## config.mk

```make
export PLATFORM = asap7
export DESIGN_NAME = sim_run_controller
export DESIGN_NICKNAME = d
export VERILOG_FILES = /design/src/rtl/sim_run_controller.sv
export SDC_FILE = /design/constraint.sdc
export NUM_CORES = 1
export LEC_CHECK = 0
export ABC_AREA = 1
export BUFFER_PORTS_ARGS = -buffer_cell BUFx4_ASAP7_75t_R
export CORE_AREA = 0.5 0.5 16.6 16.8
export CORNER = BC
export DETAILED_ROUTE_END_ITERATION = 16
export DIE_AREA = 0 0 17.1 17.3
export PLACE_DENSITY = 0.61
export SLEW_MARGIN = 10
export SYNTH_ARGS = -nofsm -noshare
export SYNTH_HDL_FRONTEND = slang
export SYNTH_SLANG_ARGS = --single-unit
export TNS_END_PERCENT = 100
```

## constraint.sdc

```tcl
# times in ps, capacitances in fF
create_clock -name clk -period 420 [get_ports clk]
set_input_delay 21 -clock clk [delete_from_list [all_inputs] [get_ports clk]]
set_output_delay 21 -clock clk [all_outputs]
set_load 10 [all_outputs]
```

## src/rtl/sim_run_controller.sv

```systemverilog
// sim_run_controller
//
// Sequences one simulation run of a DUT datapath: holds the DUT in reset for
// RESET_CYCLES cycles after a start request, enables it for a programmed number
// of cycles, waits for it to drain, then reports pass/fail and holds the result.
//
// Ports:
//   clk          sole clock, all state updates on posedge
//   reset        synchronous active-low reset
//   start        single-cycle run request, honoured in IDLE and DONE only
//   max_cycles   run length, sampled on an accepted start
//   dut_idle     DUT has no outstanding work
//   dut_error    DUT detected a fault
//   dut_reset    active-high reset to the DUT
//   run_en       DUT clock-enable / stimulus enable
//   cycle_count  RUN cycles elapsed in the current run
//   done         run finished, held until the next accepted start
//   pass         result, valid only while done is high
//   state        IDLE=0, RESET=1, RUN=2, DRAIN=3, DONE=4
//
// All outputs are registered; there is no combinational input-to-output path.

module sim_run_controller #(
  parameter int unsigned RESET_CYCLES  = 4,
  parameter int unsigned DRAIN_TIMEOUT = 16
) (
  input  logic        clk,
  input  logic        reset,
  input  logic        start,
  input  logic [31:0] max_cycles,
  input  logic        dut_idle,
  input  logic        dut_error,
  output logic        dut_reset,
  output logic        run_en,
  output logic [31:0] cycle_count,
  output logic        done,
  output logic        pass,
  output logic [2:0]  state
);

  typedef enum logic [2:0] {
    StIdle  = 3'd0,
    StReset = 3'd1,
    StRun   = 3'd2,
    StDrain = 3'd3,
    StDone  = 3'd4
  } state_e;

  localparam logic [7:0]  RstLast   = 8'(RESET_CYCLES - 1);
  localparam logic [15:0] DrainLast = 16'(DRAIN_TIMEOUT - 1);

  state_e      state_q;
  logic [31:0] len_q;
  logic [7:0]  rst_cnt_q;
  logic [15:0] drain_cnt_q;
  logic        dut_reset_q;
  logic        run_en_q;
  logic [31:0] cycle_count_q;
  logic        done_q;
  logic        pass_q;

  // Count including the current RUN cycle; cannot wrap since it never exceeds len_q.
  logic [31:0] cnt_inc;
  assign cnt_inc = cycle_count_q + 32'd1;

  always_ff @(posedge clk) begin
    if (!reset) begin
      state_q       <= StIdle;
      len_q         <= '0;
      rst_cnt_q     <= '0;
      drain_cnt_q   <= '0;
      dut_reset_q   <= 1'b1;
      run_en_q      <= 1'b0;
      cycle_count_q <= '0;
      done_q        <= 1'b0;
      pass_q        <= 1'b0;
    end else begin
      case (state_q)
        StIdle, StDone: begin
          if (start) begin
            state_q       <= StReset;
            len_q         <= max_cycles;
            rst_cnt_q     <= '0;
            drain_cnt_q   <= '0;
            cycle_count_q <= '0;
            done_q        <= 1'b0;
            pass_q        <= 1'b0;
            dut_reset_q   <= 1'b1;
            run_en_q      <= 1'b0;
          end
        end
        StReset: begin
          if (rst_cnt_q == RstLast) begin
            // dut_reset falls on the same edge run_en rises.
            dut_reset_q <= 1'b0;
            if (len_q == '0) begin
              state_q <= StDrain;
            end else begin
              state_q  <= StRun;
              run_en_q <= 1'b1;
            end
          end else begin
            rst_cnt_q <= rst_cnt_q + 8'd1;
          end
        end
        StRun: begin
          cycle_count_q <= cnt_inc;
          if (dut_error) begin
            state_q     <= StDone;
            run_en_q    <= 1'b0;
            dut_reset_q <= 1'b1;
            done_q      <= 1'b1;
            pass_q      <= 1'b0;
          end else if (cnt_inc == len_q) begin
            state_q  <= StDrain;
            run_en_q <= 1'b0;
          end
        end
        StDrain: begin
          // Error beats idle when both arrive together.
          if (dut_error || dut_idle || (drain_cnt_q == DrainLast)) begin
            state_q     <= StDone;
            dut_reset_q <= 1'b1;
            done_q      <= 1'b1;
            pass_q      <= !dut_error && dut_idle;
          end else begin
            drain_cnt_q <= drain_cnt_q + 16'd1;
          end
        end
        default: begin
          state_q <= StIdle;
        end
      endcase
    end
  end

  assign dut_reset   = dut_reset_q;
  assign run_en      = run_en_q;
  assign cycle_count = cycle_count_q;
  assign done        = done_q;
  assign pass        = pass_q;
  assign state       = state_q;

endmodule

```

# After elaboration in Yosys (flattened, before gate mapping)
# Cells that the tools add are included.
[op_classes]
addsub = 3
eq_ne = 15
n_mux = 30
reduce_logical = 21
[op_table]
columns = ["cell", "count"]
rows = [
  ["$pmux 32 s2", 1],
  ["$add 32x1->32 const B", 1],
  ["$eq 32x32->1", 1],
  ["$logic_not 32->1", 1],
  ["$mux 16", 2],
  ["$mux 32", 1],
  ["$pmux 16 s2", 1],
  ["$add 16x1->16 const B", 1],
  ["$eq 16x4->1 const B", 1],
  ["$mux 8", 2],
  ["$pmux 8 s2", 1],
  ["$mux 3", 5],
  ["$ne 2x2->1 const B", 7],
  ["$mux 1", 12],
  ["$pmux 3 s4", 1],
  ["$reduce_and 5->1", 2],
  ["$pmux 1 s3", 3],
  ["$add 8x1->8 const B", 1],
  ["$eq 8x2->1 const B", 1],
  ["$reduce_and 4->1", 2],
  ["$eq 3x2->1 const B", 2],
  ["$reduce_and 3->1", 2],
  ["$reduce_bool 2->1", 3],
  ["$reduce_bool 3->1", 2],
  ["11 further kinds", 13],
]
[word_totals]
register_bits = 95
input_bits = 37
out_inout_bits = 39
elab_cells = 78

# Depth between registers and ports, before layout
# Gate-level depths: netlist of the first run.
[depth]
depth_word = 5
ltp_mapped = 18
ltp_nobuf = 17

# Worst setup path before layout of the first run
# No wires, ideal clock.
[synth_timing]
path_kind = "reg2reg"
start = "register cycle_count_q[2] (netlist: cycle_count[2])"
end = "register run_en_q (netlist: run_en)"
setup_time_ps = 15.4
t_arrival_ps = 302.2
required_time_ps = 404.6
setup_slack_ps = 102.4
path_stages_with_launch = 16
n_path_buf = 0
period_less_slack_ps = 317.6
path_cell_list = "DFFHQNx1 > INVx2 > NAND2x2 > NOR2x2 > NAND2x2 > NOR2x2 > NAND2x2 > NAND2x1 > AOI21x1 > INVx1 > AOI21x1 > NAND3x1 > OAI21x1 > NAND3x1 > AND2x2 > NOR2x2"
[synth_via]
elab_chain_len = 4
[synth_rtl]
columns = ["item", "line", "rtl"]
rows = [
  ["from (decl)", "58", "logic [31:0] cycle_count_q;"],
  ["from (signal assigned)", "107", "cycle_count_q <= cnt_inc;"],
  ["$add 32x1->32", "64", "assign cnt_inc = cycle_count_q + 32'd1;"],
  ["$eq 32x32->1", "114", "end else if (cnt_inc == len_q) begin"],
  ["$ne 3x3->1 (no source line)", "--", ""],
  ["$reduce_and 5->1 (no source line)", "--", ""],
  ["to (signal assigned)", "73", "run_en_q <= 1'b0;"],
  ["to (signal assigned)", "110", "run_en_q <= 1'b0;"],
  ["to (signal assigned)", "116", "run_en_q <= 1'b0;"],
  ["to (decl)", "57", "logic run_en_q;"],
]
# Every way passes these cells.
# A chain may end at the register's enable or synchronous reset.

# Final worst setup path of the first run
[layout_timing]
start = "register cycle_count_q[0] (netlist: cycle_count[0])"
end = "register run_en_q (netlist: run_en)"
# The elaborated chain is that of the path after synthesis.

==> out/results.txt, run 1 <==
Final RePlAce weighted congestion: 0.609
Detail Placement HPWL: 1770 um
Routed wire length: 2300 um
Leak: 74.7 nW
M2 Wirelength: 973 um
Yosys top cell by area: DFFHQNx1
GRT overflow: 0
N_diodes: 0
Post-DP Area: 111 sq um
Worst-Margin Slew: 137 ps
WHS: 4.86 ps
Buffer depth of the longest clock path: 2
Max Slew Vio Count: 0
Cell Rows: 60
Rel. slew slack: 57.2%
CP Data Arrival Time: 399 ps
Tcrit/Tclk final: 84.8%
Setup-failing EPs final: 0
Seq/Total Area, Yosys: 27.3%
Resized Gates After CTS: 0
CP Capture Type: register
Number of max-cap violations: 0
Vias in the first global route: 7,251
Post-Syn Instances: 896
WL per Instance: 2.00 um
Clock transition at the registers of the reported paths: 24 ps
Antenna viol nets, final: 0
Total die area: 296 sq um
DR iter-0 viols: 106
Fin nets: 1,062
Count leader, synth: INVx1
Fin Setup TNS: 0 ps
WP data required: 462 ps
CTS tree: built
Share of post-route cells with drive strength above 1: 32.1%
Ranking of synthesized cells by area: DFFHQNx1, NAND2x1, NOR2x1
Clk sinks: 95
Fmax: 2810 MHz
Synthesized flop and latch total: 95
First-pass GRT wire length: 3650 um
Post-layout instance area: 118 sq um
Power Density: 11,600 nW/um^2
Async set-reset flop share out of synthesis: 0%
Worst Hold Class: in -> reg
Synth top area share: 27.3%
Post-CTS Setup Bufs: 0
Synth-to-layout area growth: 15.9%
Syn Nets: 933
Unrepaired setup endpoints after global routing: no
Via-per-instance ratio: 6.71
Port Buffers: 75
IO Pins: 76
Clock Skew: 5.54 ps
Largest net degree at the start of global routing: 67
Drt drc: 0
Initial Util: 39.1%
Die Wd: 17.1 um
Die Y: 17.3 um
Syn Area/Cell: 0.113 sq um
CP Class: reg -> reg
WL M3: 1150 um
Root buf cell: BUFx4
Status: complete, no violations
Flop2flop setup slack: 64 ps
Routed wl M4: 143 um
CP startpoint kind: register
Peak supply drop: 4.39 mV
Post-synthesis cell type count: 31
CTS buffer count: 9
Minimum clock period: 356 ps
Via count: 7,716
Top_reg_cell synth: DFFHQNx1
First-pass detailed-route iteration total: 4
H-tree Lvls: 3
Synth top cells by count: INVx1, NAND2x1, NOR2x1
Yosys warns: 1
CP Max Fanout: 8
Final-report hold violation count: 0
GRT Resource Usage Total: 9.64%
Core area: 260 sq um
Worst-Skew Late Latency: 53 ps
Mapped cell area: 102 sq um
[repair_timing]
action / in CTS / in global routing
hold buffers: 65 / 0
setup endpoints to repair: 0 / 0
hold endpoints to repair: 33 / 0
[sequential cells by signal, summed over array words and instances, names as in the netlist]
signal       cells
pass             1
dut_reset        1
state            3
done             1
drain_cnt_q     16
run_en           1
cycle_count     32
len_q           32
rst_cnt_q        8
[through the flow]
| step | std cells | total power, mW | setup WS [ps] | util, % |
|---|---|---|---|---|
| floorplan | 896 | 1.04 | 102 | - |
| global placement | 1069 | 1.14 | 72.9 | 42.7 |
| detailed placement | 1069 | 1.14 | 67.6 | 42.7 |
| CTS | 1150 | 1.37 | 68.4 | 45.3 |
| global route | 1150 | 1.41 | 50.7 | 45.3 |
| finish | 1150 | 1.37 | 63.7 | 45.3 |
[power by group]
| group | internal [mW] | leakage [nW] | switching, mW |
|---|---|---|---|
| Sequential | 0.420 | 15.5 | 0.0679 |
| Clock | 0.0978 | 1.59 | 0.135 |
| Combinational | 0.271 | 57.6 | 0.373 |
[metal layers]
metal	vias to the layer above	GRT usage (%)	part of all wire, %
M1	3161	-	-
M2	4199	22.9	42
M3	301	20.0	50
M4	55	2.16	6.2
M5	0	1.61	1.5
M6	0	0	0
M7	-	0	0
[final cells by class]
cell class / instances / area (sq um)
fillers: 1441 / 142
clock buffers: 12 / 1.50
inverters: 149 / 6.60
repair buffers: 145 / 12.8
flip-flops and latches: 95 / 27.7
clock inverters: 4 / 0.437
multi-input cells: 625 / 65.1
well taps: 120 / 3.50
[logic make-up (layout without fill, tap and decap cells)]
group	after synthesis	count (layout)	synth area share [%]
simple gates	386	386	36.8
compound gates	216	216	23.7
buf+inv	176	310	8.56
flops	95	95	27.3
xor+xnor	23	23	3.63
[placed cells by master, fill, tap and decap left out, types with 2 or more instances in the layout]
cell type  instances
BUFx2             67
DFFHQNx1          95
INVx6              2
OA211x2            4
AOI21x1           60
NOR2x2             5
AND2x2            50
NAND2x1          119
INVx2              4
OA21x2            72
NAND3x1           23
AND5x1             4
NOR3x1            11
XOR2x2            22
AOI211x1           2
OAI21x1           39
AND3x1            33
BUFx3              5
BUFx4             84
NAND2x2            8
AO32x1            28
AND4x1            11
OR4x1              2
NOR2x1           116
INVx1            144
AO21x1            10
INVx5              2
OR2x2              2
[final timing paths]
kind                                                  start                     end  depth (start not counted)
worst min register to register       dut_reset$_SDFFE_PN1P_  dut_reset$_SDFFE_PN1P_                          1
worst max register to register  cycle_count[0]$_SDFFE_PN0P_     run_en$_SDFFE_PN0P_                         15
worst max-delay path            cycle_count[0]$_SDFFE_PN0P_     run_en$_SDFFE_PN0P_                         15
worst min-delay path                                  start   state[2]$_SDFFE_PN0P_                          4
[worst max-delay path, cell delays in order (launching register included)]
cell and delay, ps:
DFFHQNx1 65, NOR2x2 34, NAND2x2 26, NOR2x2 24, NAND2x2 26, NOR2x2 24, NAND2x2 22, NAND2x1 16
AOI21x1 15, INVx1 10, AOI21x1 10, NAND3x1 10, OAI21x1 18, NAND3x1 12, AND2x2 20, NOR2x2 7
No activity file was read; power rests on OpenSTA's default activity.
==> inputs of run 2 (changes only) <==
--- a/config.mk
+++ b/config.mk
@@ -11,7 +11,7 @@
 export CORNER = BC
 export DETAILED_ROUTE_END_ITERATION = 16
 export DIE_AREA = 0 0 17.1 17.3
-export PLACE_DENSITY = 0.61
+export PLACE_DENSITY = 0.63
 export SLEW_MARGIN = 10
 export SYNTH_ARGS = -nofsm -noshare
 export SYNTH_HDL_FRONTEND = slang
==> constraint.sdc (replaced) <==
# times in ps, capacitances in fF
create_clock -name clk -period 310 [get_ports clk]
set_input_delay 15.5 -clock clk [delete_from_list [all_inputs] [get_ports clk]]
set_output_delay 15.5 -clock clk [all_outputs]
set_load 10 [all_outputs]
==> out/results.txt, run 2 (same netlist as run 1, synthesis figures left out) <==
First-pass GRT wire length: 3750 um (was 3650 um)
Leak: 79.7 nW (was 74.7 nW)
CP startpoint kind: register (unchanged)
M2 usage: 23.2% (was 22.9%)
Most frequent cells in the layout: INVx1, NAND2x1, NOR2x1 (unchanged)
Largest net degree at the start of global routing: 66 (was 67)
Critical path origin: cycle_count[8]$_SDFFE_PN0P_ (was cycle_count[0]$_SDFFE_PN0P_)
Fmax: 3290 MHz (was 2810 MHz)
Port Buffers: 75 (unchanged)
Sw Pwr: 0.795 mW (was 0.576 mW)
Seq. cell area: 27.8 sq um (was 27.7 sq um)
Pint: 1.04 mW (was 0.789 mW)
Routed wire length: 2410 um (was 2300 um)
Pwr Total: 1.83 mW (was 1.37 mW)
CTS tree: built (unchanged)
Peak supply drop: 6.02 mV (was 4.39 mV)
GRT overflow: 0 (unchanged)
Power Density: 15,100 nW/um^2 (was 11,600 nW/um^2)
WP data required: 353 ps (was 462 ps)
Number of max-cap violations: 0 (unchanged)
First-pass detailed-route iteration total: 4 (unchanged)
M4 usage: 1.96% (was 2.16%)
Minimum clock period: 304 ps (was 356 ps)
Fin nets: 1,103 (was 1,062)
Combinational fraction of design power: 49.3% (was 47.2%)
Initial Util: 39.1% (unchanged)
Via count: 7,917 (was 7,716)
DR iter-0 viols: 151 (was 106)
Setup-failing EPs final: 0 (unchanged)
H-tree Lvls: 3 (unchanged)
Final-report hold violation count: 0 (unchanged)
WL per Instance: 2.03 um (was 2.00 um)
Worst-Margin Slew: 139 ps (was 137 ps)
Clk sinks: 95 (unchanged)
CP endpoint: run_en$_SDFFE_PN0P_ (unchanged)
Status: complete, no violations (unchanged)
Worst reg2reg path endpoint: run_en$_SDFFE_PN0P_ (unchanged)
Max Slew Vio Count: 0 (unchanged)
CP Class: reg -> reg (unchanged)
Rel. slew slack: 56.6% (was 57.2%)
CP Max Fanout: 4 (was 8)
Final RePlAce weighted congestion: 0.621 (was 0.609)
Unrepaired setup endpoints after global routing: no (unchanged)
Vias in the first global route: 7,439 (was 7,251)
Commonest non-fill, non-tap cell in the layout: INVx1 (unchanged)
Reg2Reg Depth: 15 (unchanged)
Worst reg2reg path startpoint: cycle_count[8]$_SDFFE_PN0P_ (was cycle_count[0]$_SDFFE_PN0P_)
Share of post-route cells with drive strength above 1: 35.2% (was 32.1%)
Sw frac: 43.4% (was 42.2%)
Total die area: 296 sq um (unchanged)
Multi-input logic area: 65.2 sq um (was 65.1 sq um)
Fill count: 1,420 (was 1,441)
Fin Setup TNS: 0 ps (unchanged)
GRT Resource Usage Total: 9.91% (was 9.64%)
Tcrit/Tclk final: 98.0% (was 84.8%)
CP Data Arrival Time: 347 ps (was 399 ps)
Antenna viol nets, final: 0 (unchanged)
Flop2flop setup slack: 6 ps (was 64 ps)
Clock transition at the registers of the reported paths: 25 ps (was 24 ps)
Root buf cell: BUFx4 (unchanged)
Drt drc: 0 (unchanged)
Die Y: 17.3 um (unchanged)
IO Pins: 76 (unchanged)
Detail Placement HPWL: 1900 um (was 1770 um)
Cell Rows: 60 (unchanged)
CP Capture Type: register (unchanged)
M3 global-route usage: 21.1% (was 20.0%)
GRT busiest layer: M2 (unchanged)
N_diodes: 0 (unchanged)
Clock Skew: 4.74 ps (was 5.54 ps)
Worst-Skew Late Latency: 53 ps (about the same)
CTS buffer count: 9 (unchanged)
Core area: 260 sq um (unchanged)
Part of the power in the clock network: 15.2% (was 17.1%)
Synth-to-layout area growth: 19.7% (was 15.9%)
Via-per-instance ratio: 6.65 (was 6.71)
Part of the power in registers: 35.5% (was 35.8%)
Buffer depth of the longest clock path: 2 (unchanged)
Die Wd: 17.1 um (unchanged)
Worst Hold Class: in -> reg (unchanged)
==> run 2: cell count changes in the layout (fill, tap and decap cells not counted), sizes merged <==
| cell | delta |
|---|---|
| BUF | +38 |
| CKINVDC | +2 |
==> run 2: layout make-up <==
class	count	area share (%)
timing repair buffer	186	13.5
tap	120	2.88
inverter	149	5.45
clock inverter	6	0.900
multi-input combinational	625	53.6
clock buffer	9	0.756
sequential	95	22.9
==> run 2: per-stage QoR <==
stage | instances | hold WS (ps) | worst slack, ps | utilization, % | instance area, sq um
floorplan | 896 | 21.1 | 3.58 | - | 102
global placement | 1101 | 35.0 | 5.95 | 43.8 | 114
detailed placement | 1101 | 35.2 | 2.13 | 43.8 | 114
CTS | 1182 | 0.994 | 2.52 | 46.4 | 121
global route | 1190 | 1.80 | 0.341 | 46.8 | 121
finish | 1190 | 2.37 | 6.33 | 46.8 | 121
==> run 2: worst min path at each step <==
stage               cells past startpoint                     end  slack (ps)                    from
floorplan                               1  len_q[10]$_SDFFE_PN0P_          21          max_cycles[10]
global placement                        1  dut_reset$_SDFFE_PN1P_          35  dut_reset$_SDFFE_PN1P_
detailed placement                      1  dut_reset$_SDFFE_PN1P_          35  dut_reset$_SDFFE_PN1P_
CTS                                     4       pass$_SDFFE_PN0P_           1               dut_error
global route                            4       pass$_SDFFE_PN0P_           2               dut_error
finish                                  4       pass$_SDFFE_PN0P_           2               dut_error
==> run 2: power groups by stage <==
stage / combinational (mW) / clock (mW) / sequential [mW]
3_3_place_gp: 0.889 / 0 / 0.670
2_1_floorplan: 0.766 / 0 / 0.649
5_1_grt: 0.945 / 0.294 / 0.655
3_5_place_dp: 0.887 / 0 / 0.668
4_1_cts: 0.908 / 0.281 / 0.650
6_report: 0.904 / 0.278 / 0.650
==> run 2: per-layer routing <==
metal  part of all wire (%)  wire [um]
M2                       41        987
M3                       51       1220
M4                      7.0        168
M5                      1.5         36
M6                        0          0
M7                        0          0
==> run 2: what timing repair did <==
item / CTS / global route
endpoints found under the setup margin: 0 / 4
gates resized for setup: 0 / 5
setup buffers: 0 / 8
endpoints found under the hold margin: 35 / 0
hold buffers: 66 / 0
==> run 2: critical path, cell delays in order, from the launching register on <==
cell and delay (ps):
DFFHQNx1 52, NOR2x1 26, NAND2x1 25, NOR2x1 18
NAND2x1 20, OAI21x1 12, NAND2x1 15, XOR2x2 27
NOR2x1 8, NAND2x1 12, NOR2x1 12, NAND2x1 10
OAI21x1 14, NAND3x1 18, OAI21x1 13, NOR2x2 9
==> inputs of run 3 (changes only) <==
--- a/config.mk
+++ b/config.mk
@@ -7,11 +7,11 @@
 export LEC_CHECK = 0
 export ABC_AREA = 1
 export BUFFER_PORTS_ARGS = -buffer_cell BUFx4_ASAP7_75t_R
-export CORE_AREA = 0.5 0.5 16.6 16.8
+export CORE_AREA = 0.5 0.5 14.2 14.4
 export CORNER = BC
 export DETAILED_ROUTE_END_ITERATION = 16
-export DIE_AREA = 0 0 17.1 17.3
-export PLACE_DENSITY = 0.63
+export DIE_AREA = 0 0 14.7 14.9
+export PLACE_DENSITY = 0.78
 export SLEW_MARGIN = 10
 export SYNTH_ARGS = -nofsm -noshare
 export SYNTH_HDL_FRONTEND = slang
==> out/results.txt, run 3 (same netlist as run 1, synthesis figures left out) <==
Routed wire length: 2320 um (was 2410 um)
Placed insts: 1,075 (was 1,101)
CP endpoint: state[2]$_SDFFE_PN0P_ (was run_en$_SDFFE_PN0P_)
Final-report hold violation count: 0 (unchanged)
Power Density: 15,100 nW/um^2 (about the same)
Fin Setup TNS: 0 ps (unchanged)
Vias in the first global route: 7,454 (was 7,439)
Minimum clock period: 304 ps (about the same)
WHS: 4.36 ps (was 2.37 ps)
Final Core Density: 65.0% (was 46.8%)
Peak supply drop: 6.14 mV (was 6.02 mV)
CP Capture Type: register (unchanged)
Fill count: 997 (was 1,420)
Leak: 80.5 nW (was 79.7 nW)
Fmax: 3290 MHz (about the same)
Reg2Reg Depth: 16 (was 15)
Non-Filler Instances: 1,176 (was 1,190)
Fin nets: 1,106 (was 1,103)
WP data required: 349 ps (was 353 ps)
Share of post-route cells with drive strength above 1: 35.8% (was 35.2%)
Tcrit/Tclk final: 98.0% (about the same)
Cell Rows: 51 (was 60)
Synth-to-layout area growth: 19.9% (was 19.7%)
Rel. slew slack: 58.2% (was 56.6%)
Commonest non-fill, non-tap cell in the layout: INVx1 (unchanged)
First-pass detailed-route iteration total: 6 (was 4)
Final RePlAce weighted congestion: 0.610 (was 0.621)
Clk sinks: 95 (unchanged)
N_diodes: 0 (unchanged)
WL per Instance: 1.97 um (was 2.03 um)
CTS buffer count: 9 (unchanged)
Core area: 187 sq um (was 260 sq um)
H-tree Lvls: 3 (unchanged)
Via-per-instance ratio: 6.93 (was 6.65)
CP Class: reg -> reg (unchanged)
DR iter-0 viols: 113 (was 151)
Initial Util: 54.2% (was 39.1%)
Die Y: 14.9 um (was 17.3 um)
GRT Resource Usage Total: 12.9% (was 9.91%)
Worst-Skew Late Latency: 52 ps (was 53 ps)
Detail Placement HPWL: 1760 um (was 1900 um)
Drt drc: 0 (unchanged)
Sw Pwr: 0.799 mW (was 0.795 mW)
Via count: 8,155 (was 7,917)
Antenna viol nets, final: 0 (unchanged)
Status: complete, no violations (unchanged)
IO Pins: 76 (unchanged)
Total die area: 219 sq um (was 296 sq um)
First-pass GRT wire length: 3560 um (was 3750 um)
Worst reg2reg path endpoint: state[2]$_SDFFE_PN0P_ (was run_en$_SDFFE_PN0P_)
CP startpoint kind: register (unchanged)
CTS tree: built (unchanged)
Port Buffers: 75 (unchanged)
Hold path start: max_cycles[5] (was dut_error)
Most frequent cells in the layout: INVx1, NAND2x1, NOR2x1 (unchanged)
Die Wd: 14.7 um (was 17.1 um)
Number of max-cap violations: 0 (unchanged)
Clock transition at the registers of the reported paths: 25 ps (about the same)
GRT overflow: 0 (unchanged)
Part of the power in registers: 35.1% (was 35.5%)
Part of the power in the clock network: 16.0% (was 15.2%)
Sw frac: 43.3% (was 43.4%)
Seq. cell area: 27.8 sq um (about the same)
Worst slack, placed: 2.34 ps (was 2.13 ps)
Setup-failing EPs final: 0 (unchanged)
Worst-Margin Slew: 134 ps (was 139 ps)
Critical path origin: cycle_count[12]$_SDFFE_PN0P_ (was cycle_count[8]$_SDFFE_PN0P_)
Combinational fraction of design power: 48.9% (was 49.3%)
Worst Hold Class: in -> reg (unchanged)
Flop2flop setup slack: 6 ps (about the same)
Root buf cell: BUFx4 (unchanged)
Final worst slack: 6.17 ps (was 6.33 ps)
Multi-input logic area: 65.2 sq um (about the same)
Clock Skew: 4.57 ps (was 4.74 ps)
Max Slew Vio Count: 0 (unchanged)
CP Data Arrival Time: 343 ps (was 347 ps)
Worst reg2reg path startpoint: cycle_count[12]$_SDFFE_PN0P_ (was cycle_count[8]$_SDFFE_PN0P_)
Largest net degree at the start of global routing: 66 (unchanged)
Buffer depth of the longest clock path: 2 (unchanged)
Pint: 1.04 mW (about the same)
CP Max Fanout: 3 (was 4)
run 3: changes by cell type in the layout (fill, tap and decap cells not counted), moves of 2 or more:
cell / change
DFFHQNx2: +2
INVx6: +2
INVx5: -2
DFFHQNx1: -2
run 3: power groups by stage:
stage	Clock, mW	Sequential (mW)	Combinational (mW)
global placement	0	0.666	0.870
global route	0.312	0.652	0.931
finish	0.295	0.647	0.901
detailed placement	0	0.666	0.872
CTS	0.296	0.647	0.893
floorplan	0	0.649	0.766
run 3: timing repair:
item,in CTS,in global routing
setup endpoints to repair,0,4
hold buffers,66,1
gates resized for setup,0,8
hold endpoints to repair,35,1
setup buffers,0,18
run 3: worst min path at each step:
stage	to	slack [ps]	cells after the start
final	len_q[5]$_SDFFE_PN0P_	4	4
after global routing	pass$_SDFFE_PN0P_	1	4
after CTS	pass$_SDFFE_PN0P_	0.1	4
after detailed placement	dut_reset$_SDFFE_PN1P_	37	1
after global placement	dut_reset$_SDFFE_PN1P_	36	1
after floorplan	len_q[10]$_SDFFE_PN0P_	21	1
run 3: cell type report:
cell class | count | area share, %
Clock buffer | 10 | 0.850
Clock inverter | 6 | 1.13
Inverter | 149 | 5.44
Multi-Input combinational cell | 625 | 53.6
Sequential cell | 95 | 22.8
Tap cell | 102 | 2.44
Timing Repair Buffer | 189 | 13.7
run 3: critical path: stages (launching register included):
cell	delay (ps)
DFFHQNx1	52
NOR2x1	20
NAND2x1	17
NOR2x1	15
NAND2x1	17
NOR2x1	19
INVx1	14
NAND2x1	13
XOR2x2	28
NOR2x1	8
NAND2x1	10
NOR2x1	10
NAND2x1	12
OAI21x1	14
NAND2x2	19
OAI21x1	9
AOI21x1	10
run 3: metrics by stage:
step                      instance area (sq um)  power, mW
final                                       122       1.84
after global routing                        122       1.89
after CTS                                   120       1.83
after detailed placement                    113       1.54
after global placement                      113       1.54
after floorplan                             102       1.41
run 3: layer usage:
metal  share of wire [%]  up-vias  wire length [um]  GRT usage (%)
M1                     -     3249                 -              -
M2                    37     4364               866           30.6
M3                    50      469              1170           26.3
M4                    10       73               233           2.69
M5                   2.2        0                52           2.71
M6                     0        0                 0              0
M7                     0        -                 0              0
